--- config.mk ---
export PLATFORM = asap7
export DESIGN_NAME = ex_stage
export DESIGN_NICKNAME = d
export VERILOG_FILES = /design/src/rtl/ex_stage.sv
export SDC_FILE = /design/constraint.sdc
export NUM_CORES = 2
export LEC_CHECK = 0
export ABC_AREA = 1
export BUFFER_PORTS_ARGS = -buffer_cell BUFx4_ASAP7_75t_R
export CAP_MARGIN = 40
export CORE_UTILIZATION = 50
export CORNER = WC
export CTS_CLUSTER_SIZE = 30
export DETAILED_ROUTE_END_ITERATION = 10
export GPL_TIMING_DRIVEN = 0
export PLACE_DENSITY = 0.68
export SLEW_MARGIN = 10
export SYNTH_ARGS = -nofsm -noshare
export SYNTH_HDL_FRONTEND = slang
export SYNTH_SLANG_ARGS = --single-unit
--- constraint.sdc ---
# times in ps, capacitances in fF
create_clock -name clk -period 4770 [get_ports clk]
set_input_delay 715.5 -clock clk [delete_from_list [all_inputs] [get_ports clk]]
set_output_delay 715.5 -clock clk [all_outputs]
set_load 3 [all_outputs]
--- src/rtl/ex_stage.sv ---
// ex_stage: execute stage feeding the memory stage.
//
// Computes the single-cycle ALU result and registers it together with all
// pass-through control into the EX/MEM pipeline register. Owns the HI/LO
// registers and an iterative multiply/divide unit (shift-add multiply,
// restoring divide) that runs for MD_CYCLES edges while holding off decode.
//
// Ports:
//   clk, rst             clock, asynchronous active-high reset
//   valid_in             decode presents a real instruction
//   alu_op               operation select (see localparams below)
//   op_a, op_b, shamt    operands and shift amount
//   store_data           rt value for stores
//   r_we .. insn         control passed through to the memory stage
//   busy                 combinational; multiply/divide unit is running
//   alu_result .. insn_out  registered EX/MEM pipeline outputs
//
// Multiply/divide FSM:
//   state | meaning
//   IDLE  | accepting instructions; HI/LO stable
//   RUN   | one multiply/divide iteration per edge; outputs carry bubbles

module ex_stage #(
    parameter int MD_CYCLES = 32
) (
    input  logic        clk,
    input  logic        rst,
    input  logic        valid_in,
    input  logic [4:0]  alu_op,
    input  logic [31:0] op_a,
    input  logic [31:0] op_b,
    input  logic [4:0]  shamt,
    input  logic [31:0] store_data,
    input  logic        r_we,
    input  logic [4:0]  rd_loc,
    input  logic [1:0]  rw_d,
    input  logic [1:0]  access_size,
    input  logic [1:0]  store_size,
    input  logic        read_not_write,
    input  logic        mem_enable,
    input  logic        mem_sign_extend,
    input  logic [31:0] pc,
    input  logic [31:0] insn,
    output logic        busy,
    output logic [31:0] alu_result,
    output logic [31:0] store_data_out,
    output logic        r_we_out,
    output logic [4:0]  rd_loc_out,
    output logic [1:0]  rw_d_out,
    output logic [1:0]  access_size_out,
    output logic [1:0]  store_size_out,
    output logic        read_not_write_out,
    output logic        mem_enable_out,
    output logic        mem_sign_extend_out,
    output logic [31:0] pc_out,
    output logic [31:0] insn_out
);

    localparam logic [4:0] OP_ADD   = 5'd0;
    localparam logic [4:0] OP_SUB   = 5'd1;
    localparam logic [4:0] OP_AND   = 5'd2;
    localparam logic [4:0] OP_OR    = 5'd3;
    localparam logic [4:0] OP_XOR   = 5'd4;
    localparam logic [4:0] OP_NOR   = 5'd5;
    localparam logic [4:0] OP_SLT   = 5'd6;
    localparam logic [4:0] OP_SLTU  = 5'd7;
    localparam logic [4:0] OP_SLL   = 5'd8;
    localparam logic [4:0] OP_SRL   = 5'd9;
    localparam logic [4:0] OP_SRA   = 5'd10;
    localparam logic [4:0] OP_LUI   = 5'd11;
    localparam logic [4:0] OP_MULT  = 5'd12;
    localparam logic [4:0] OP_MULTU = 5'd13;
    localparam logic [4:0] OP_DIV   = 5'd14;
    localparam logic [4:0] OP_DIVU  = 5'd15;
    localparam logic [4:0] OP_MFHI  = 5'd16;
    localparam logic [4:0] OP_MFLO  = 5'd17;
    localparam logic [4:0] OP_MTHI  = 5'd18;
    localparam logic [4:0] OP_MTLO  = 5'd19;

    localparam logic [4:0] LAST_ITER = 5'(MD_CYCLES - 1);

    typedef enum logic [0:0] {IDLE, RUN} md_state_t;

    md_state_t   state;
    logic [4:0]  count;
    logic [31:0] hi_q;
    logic [31:0] lo_q;

    // Iteration registers: {md_hi, md_lo} is the product/shift register for
    // multiply and {remainder, quotient} for divide; md_opnd holds the
    // multiplicand or divisor magnitude.
    logic [31:0] md_hi;
    logic [31:0] md_lo;
    logic [31:0] md_opnd;
    logic        md_is_div;
    logic        md_neg_lo;
    logic        md_neg_hi;

    logic        accept;
    logic        is_md_op;
    logic        is_signed_md;
    logic        is_div_op;
    logic        no_wb;
    logic [31:0] result;
    logic [31:0] a_mag;
    logic [31:0] b_mag;

    logic [32:0] mul_sum;
    logic [32:0] div_shift;
    logic [32:0] div_diff;
    logic [31:0] step_hi;
    logic [31:0] step_lo;
    logic [63:0] mul_fix;
    logic [31:0] fin_hi;
    logic [31:0] fin_lo;

    assign busy     = (state != IDLE);
    assign accept   = valid_in && (state == IDLE);
    assign is_md_op = (alu_op == OP_MULT) || (alu_op == OP_MULTU) ||
                      (alu_op == OP_DIV)  || (alu_op == OP_DIVU);
    assign is_div_op    = (alu_op == OP_DIV) || (alu_op == OP_DIVU);
    assign is_signed_md = (alu_op == OP_MULT) || (alu_op == OP_DIV);
    assign no_wb = is_md_op || (alu_op == OP_MTHI) || (alu_op == OP_MTLO);

    assign a_mag = (is_signed_md && op_a[31]) ? (~op_a + 32'd1) : op_a;
    assign b_mag = (is_signed_md && op_b[31]) ? (~op_b + 32'd1) : op_b;

    always_comb begin
        result = 32'd0;
        case (alu_op)
            OP_ADD:  result = op_a + op_b;
            OP_SUB:  result = op_a - op_b;
            OP_AND:  result = op_a & op_b;
            OP_OR:   result = op_a | op_b;
            OP_XOR:  result = op_a ^ op_b;
            OP_NOR:  result = ~(op_a | op_b);
            OP_SLT:  result = {31'd0, $signed(op_a) < $signed(op_b)};
            OP_SLTU: result = {31'd0, op_a < op_b};
            OP_SLL:  result = op_b << shamt;
            OP_SRL:  result = op_b >> shamt;
            OP_SRA:  result = $unsigned($signed(op_b) >>> shamt);
            OP_LUI:  result = {op_b[15:0], 16'h0000};
            OP_MFHI: result = hi_q;
            OP_MFLO: result = lo_q;
            default: result = 32'd0;
        endcase
    end

    // One iteration step of each algorithm.
    assign mul_sum   = {1'b0, md_hi} + (md_lo[0] ? {1'b0, md_opnd} : 33'd0);
    assign div_shift = {md_hi, md_lo[31]};
    assign div_diff  = div_shift - {1'b0, md_opnd};

    always_comb begin
        step_hi = 32'd0;
        step_lo = 32'd0;
        if (md_is_div) begin
            // A non-negative trial difference means the divisor fits.
            if (!div_diff[32]) begin
                step_hi = div_diff[31:0];
                step_lo = {md_lo[30:0], 1'b1};
            end else begin
                step_hi = div_shift[31:0];
                step_lo = {md_lo[30:0], 1'b0};
            end
        end else begin
            step_hi = mul_sum[32:1];
            step_lo = {mul_sum[0], md_lo[31:1]};
        end
    end

    // Sign correction on the final step. A zero divisor leaves the quotient
    // all ones and the remainder equal to |op_a|; restoring op_a's sign on
    // the remainder makes HI equal op_a for both DIV and DIVU.
    assign mul_fix = md_neg_lo ? (~{step_hi, step_lo} + 64'd1) : {step_hi, step_lo};

    always_comb begin
        fin_hi = mul_fix[63:32];
        fin_lo = mul_fix[31:0];
        if (md_is_div) begin
            fin_lo = md_neg_lo ? (~step_lo + 32'd1) : step_lo;
            fin_hi = md_neg_hi ? (~step_hi + 32'd1) : step_hi;
        end
    end

    always_ff @(posedge clk or posedge rst) begin
        if (rst) begin
            state     <= IDLE;
            count     <= 5'd0;
            hi_q      <= 32'd0;
            lo_q      <= 32'd0;
            md_hi     <= 32'd0;
            md_lo     <= 32'd0;
            md_opnd   <= 32'd0;
            md_is_div <= 1'b0;
            md_neg_lo <= 1'b0;
            md_neg_hi <= 1'b0;
        end else begin
            case (state)
                IDLE: begin
                    if (accept) begin
                        if (alu_op == OP_MTHI) hi_q <= op_a;
                        if (alu_op == OP_MTLO) lo_q <= op_a;
                        if (is_md_op) begin
                            state     <= RUN;
                            count     <= 5'd0;
                            md_hi     <= 32'd0;
                            md_is_div <= is_div_op;
                            if (is_div_op) begin
                                md_lo     <= a_mag;
                                md_opnd   <= b_mag;
                                md_neg_lo <= is_signed_md && (op_a[31] ^ op_b[31]) &&
                                             (op_b != 32'd0);
                                md_neg_hi <= is_signed_md && op_a[31];
                            end else begin
                                md_lo     <= b_mag;
                                md_opnd   <= a_mag;
                                md_neg_lo <= is_signed_md && (op_a[31] ^ op_b[31]);
                                md_neg_hi <= 1'b0;
                            end
                        end
                    end
                end
                RUN: begin
                    md_hi <= step_hi;
                    md_lo <= step_lo;
                    count <= count + 5'd1;
                    if (count == LAST_ITER) begin
                        hi_q  <= fin_hi;
                        lo_q  <= fin_lo;
                        count <= 5'd0;
                        state <= IDLE;
                    end
                end
                default: state <= IDLE;
            endcase
        end
    end

    always_ff @(posedge clk or posedge rst) begin
        if (rst) begin
            alu_result          <= 32'd0;
            store_data_out      <= 32'd0;
            r_we_out            <= 1'b0;
            rd_loc_out          <= 5'd0;
            rw_d_out            <= 2'd0;
            access_size_out     <= 2'd0;
            store_size_out      <= 2'd0;
            read_not_write_out  <= 1'b0;
            mem_enable_out      <= 1'b0;
            mem_sign_extend_out <= 1'b0;
            pc_out              <= 32'd0;
            insn_out            <= 32'd0;
        end else if (accept) begin
            alu_result          <= result;
            store_data_out      <= store_data;
            r_we_out            <= r_we && !no_wb;
            rd_loc_out          <= rd_loc;
            rw_d_out            <= rw_d;
            access_size_out     <= access_size;
            store_size_out      <= store_size;
            read_not_write_out  <= read_not_write;
            mem_enable_out      <= mem_enable;
            mem_sign_extend_out <= mem_sign_extend;
            pc_out              <= pc;
            insn_out            <= insn;
        end else begin
            // Bubble: kill anything with side effects, hold the rest.
            r_we_out       <= 1'b0;
            mem_enable_out <= 1'b0;
            insn_out       <= 32'd0;
        end
    end

endmodule

After elaboration in Yosys (flattened, before gate mapping):

Index checks and enable logic that the tools add are counted.
W data, S select, Z words.

* add/subtract/negate cells: 10
* order comparisons: 2
* equality and inequality tests: 25
* shifts and indexed selects: 3
* mux-type cells: 42
* bitwise gates (word level): 11
* reductions and logical operators: 20

Operators by type and width (number)
* $mux W32: 23
* $pmux W32 S14: 1
* $pmux W32 S2: 4
* $not A32 Y32: 5
* $add A32 B1 Y32 const B: 4
* $add A64 B1 Y64 const B: 1
* $lt A32 B32 Y1: 2
* $mux W64: 1
* $not A64 Y64: 1
* $eq A5 B4 Y1 const B: 8
* $add A32 B32 Y33: 1
* $sub A33 B32 Y33: 1
* $add A32 B32 Y32: 1
* $and A32 B32 Y32: 1
* $or A32 B32 Y32: 1
* $reduce_bool A32 Y1: 1
* $shl A32 B5 Y32: 1
* $shr A32 B5 Y32: 1
* $sshr A32 B5 Y32: 1
* $sub A32 B32 Y32: 1
* $xor A32 B32 Y32: 1
* $eq A5 B5 Y1 const B: 5
* $eq A5 B3 Y1 const B: 4
* $mux W5: 3
* 16 further kinds: 40

* bits in registers: 312
* bits of input ports: 188
* output and inout port bits: 144
* logic and storage cells: 135

Depth between registers and ports, before layout:

* depth after elaboration: 9
* depth in mapped cells: 25

Least setup slack after synthesis:

No wires, ideal clock.

* kind: input-to-reg
* start point: in op_b[2]
* end point: reg alu_result[31]
* data arrival time: 1422.3 ps
* required time: 4757.1 ps
* slack: 3334.8 ps
* stages: 21
* path buffers: 1
* cells stage by stage: BUFx2 INVx1 NAND2x1 OA21x2 AOI22x1 AO21x1 AND2x2 OAI22x1 NOR2x1 OAI21x1 AOI21x1 OAI21x1 AOI21x1 OAI21x1 NAND2x1 AOI221x1 FAx1 AO221x1 OR5x1 NOR2x1 AOI21x1

* cells in the longest elaborated chain, start to end: 2
* elaborated cells on any way between the ends: 6
* those cells by class: 2 x add/sub; 3 x shift; 1 x mux

RTL lines
* from (decl): RTL line 31 `input logic [31:0] op_b,`
* $sub A32 B32 Y32 (tied with other cells): RTL line 132 `OP_SUB: result = op_a - op_b;`
* $pmux W32 S14 (*): RTL line 130 `case (alu_op)`
* to (signal assigned): RTL line 255 `alu_result <= result;`
* to (decl): RTL line 45 `output logic [31:0] alu_result,`

Every way passes the cells marked *; elsewhere a longest branch is shown, timed or not.
A chain may end at the register's enable or synchronous reset.

Worst setup path in the final report:

* start point: in op_b[2]
* end point: reg alu_result[0]

* cells in the longest elaborated chain, start to end: 2
* elaborated cells on any way between the ends: 6
* those cells by class: 2 x order compare; 3 x shift; 1 x mux

RTL lines
* $lt A32 B32 Y1 (tied with other cells): RTL line 138 `OP_SLTU: result = {31'd0, op_a < op_b};`
* $pmux W32 S14 (*): RTL line 130

Marks and branches as above.

==> metrics <==
Chip Width 35.01 um; Detailed Routing Iterations Pass 1 4; Least-Margin Pin Slew 243.7 ps; H-tree lvl count 1; sequential area share after synthesis 21.71%; root buf cell BUFx8; Distinct cells, synth 45; Setup Crit Path Kind in2reg; Sw Pwr 331.3 uW; Post-CTS Resized 0; Register-to-Register Path Depth 22; setup_tns 0 ps; Int Power 304.9 uW; largest cells by area after synthesis DFFASRHQNx1 22%, AO21x1 8.9%, NOR2x1 8.3%; Cell Area, Synth 544.7 sq um; Max stage delay cell, worst path OR4x1; Power Density 1053 mW/mm^2; reg2reg end hi_q[23]; drt initial violations 1204; worst-path fanout max 10; clock power share 8.0%; FP Rows 121; vias per cell 8.499; M2 Use GR 43.68%; DP Worst Slack 3137 ps; Area Overhead vs Synth 12.04%; crit path cell chain BUFx4 > BUFx2 > INVx1 > NAND2x1 > OA21x2 > AOI22x1 > AO21x1 > AND2x2 > OAI22x1 > NOR2x1 > OAI21x1 > AOI21x1 > OAI21x1 > AOI21x1 > OAI21x1 > NAND2x1 > AOI221x1 > FAx1 > OR4x1 > AND4x1 > AND5x1 > AOI22x1; most frequent cells in the layout 730 x INVx1, 553 x AO21x1, 517 x NOR2x1, 444 x NAND2x1; f_max 0.6565 GHz; unrepaired setup endpoints after global routing no; Critical Path RT 4864 ps; die footprint 0.001225 sq mm; GRT Util Overall 18.61%; MaxCap Viol Count 0; DP HPWL 16580 um; #FFs+latches synth 312; R2R Setup Slk 3668 ps; Leakage Power 6.487 uW; reg2reg start md_lo[31]; syn_area_per_cell 0.1106 sq um; worst hold stages 1; Fin. Hold Viols 0; Floorplan Core Area 0.001076 sq mm; Yosys warnings 1; global-route wire length before repair 27350 um; Hold/Removal Path Class reg2reg; post-synth top area share 21.71%; compound-cell area share of the yosys netlist 32.19%; M4 usage 9.776%; hold path start alu_result[3]; Initial Util 50.61%; post-synthesis adder-cell area fraction 0.5140%; Post-synth ARST share 100.0%; Global Route M3 Usage 34.14%; largest net degree at the start of global routing 35; final setup vio count 0; cts hold-fix bufs 0; CP arrival 1618 ps; Pins Over Slew Limit 0; CTS tree done; via count 50050; # port buffers 303; die span in y 35.01 um; DRC 0; sequential group share of total power 18.5%; Clk Latency, worst-skew pair 145 ps; startpoint types input port; switching part of the total 51.55%; fin nets 5765; most frequent CP cell OAI21x1; slowest stage delay, CP 72 ps; ys flop type DFFASRHQNx1; post-layout minimum cycle time 1523 ps; Worst Hold Path EP alu_result[3]; antenna-violating nets left 0; ant diodes 0; vias in the first global route 41430; Final Skew 18.90 ps; final WL 19740 um; leading area contributor after synthesis DFFASRHQNx1; I/O Pins 332; total power 642.7 uW; number of clock sinks 312; setup slack after layout 3247 ps; final worst path period share 31.93%; simple-gate portion of the synthesized area 29.81%; status finished clean; commonest non-fill, non-tap cell in the layout INVx1; global routing's busiest layer M2; XOR/XNOR share of the synthesized area 5.844%; wire length per cell 3.352 um; Mapped Cells 4923; post-CTS setup buffers 0; GR Overflow Total 0; Logic pwr share 73.5%; share of layout cells above drive strength 1 26.48%; CP Capture Type flop; VDD IR-drop max 0.4970 mV; Clk pin slew, worst setup/hold paths 23 ps; Slew headroom 23.83%; largest family of logic cells by synthesized area compound AO/OA/AOI/OAI gates; # fillers 6435; Max Buffers Root-to-Sink 3; total CTS buffers 21; GP Congestion 0.7063
## per-stage QoR
step	cell area, sq um	util [%]	instances	hold WS [ps]
floorplan	558.3	-	5234	78.84
global placement	598.0	55.57	5840	82.16
detailed placement	601.5	55.90	5851	83.19
CTS	610.3	56.71	5889	82.95
global route	610.3	56.71	5889	86.09
finish	610.3	56.71	5889	82.12
## final cells by class
type                       instances  area, sq um  area share [%]
timing repair buffer             314        34.39           5.636
tie                              312        13.65           2.236
clock buffer                      26        7.130           1.168
inverter                         739        32.48           5.323
tap                              303        8.835           1.448
sequential                       312        118.3           19.38
buffer                           283        21.56           3.534
multi-input combinational       3588        372.3           61.01
clock inverter                    12        1.589          0.2604
## worst max path at each step
| stage | start | to | slack [ps] | depth (start not counted) |
|---|---|---|---|---|
| 2_1_floorplan | rst | access_size_out[0] | 2532 | 1 |
| 3_3_place_gp | rst | md_lo[2] | 1967 | 2 |
| 3_5_place_dp | op_b[2] | alu_result[0] | 3137 | 22 |
| 4_1_cts | op_b[2] | alu_result[31] | 3279 | 22 |
| 5_1_grt | op_b[2] | alu_result[31] | 3226 | 22 |
| 6_report | op_b[2] | alu_result[0] | 3247 | 22 |
## per-layer routing
| layer | routed length (um) | share of wire (%) |
|---|---|---|
| M6 | 103 | 0.52 |
| M3 | 8580 | 43 |
| M5 | 692 | 3.5 |
| M7 | 0 | 0 |
| M4 | 3782 | 19 |
| M2 | 6583 | 33 |
## Yosys cell counts (all sizes together), types with 44 or more instances
cell and number:
INV 739, OA211 44, XOR2 160, NOR2 536, AO22 62, AO21 553, AOI21 311, NAND2 467
OA21 198, AND2 307, BUF 283, AND3 233, AOI22 78, DFFASRHQN 312, OAI21 233, OR3 95
## logic make-up (layout without fill, tap and decap cells)
logic type / after synthesis / after routing
flops: 312 / 312
other cells: 1 / 312
simple gates: 1771 / 1771
compound gates: 1601 / 1601
xor+xnor: 198 / 198
buf+inv: 1022 / 1374
fa+ha+maj: 18 / 18
## worst max-delay path: cells and delay by family
family / cells / cell delay (ps)
adder cells (fa/ha/maj): 1 / 46
buffers and inverters: 3 / 150
AND/OR/NAND/NOR: 7 / 295
AO/OA/AOI/OAI: 11 / 403
## power by group through the flow
stage | Sequential, uW | Combinational, uW | Clock (uW)
finish | 119 | 472 | 51.4
global route | 120 | 488 | 53.3
CTS | 119 | 465 | 51.4
detailed placement | 120 | 464 | 0
global placement | 121 | 460 | 0
floorplan | 117 | 374 | 0
Note: power is estimated with default switching activity, not from simulation.
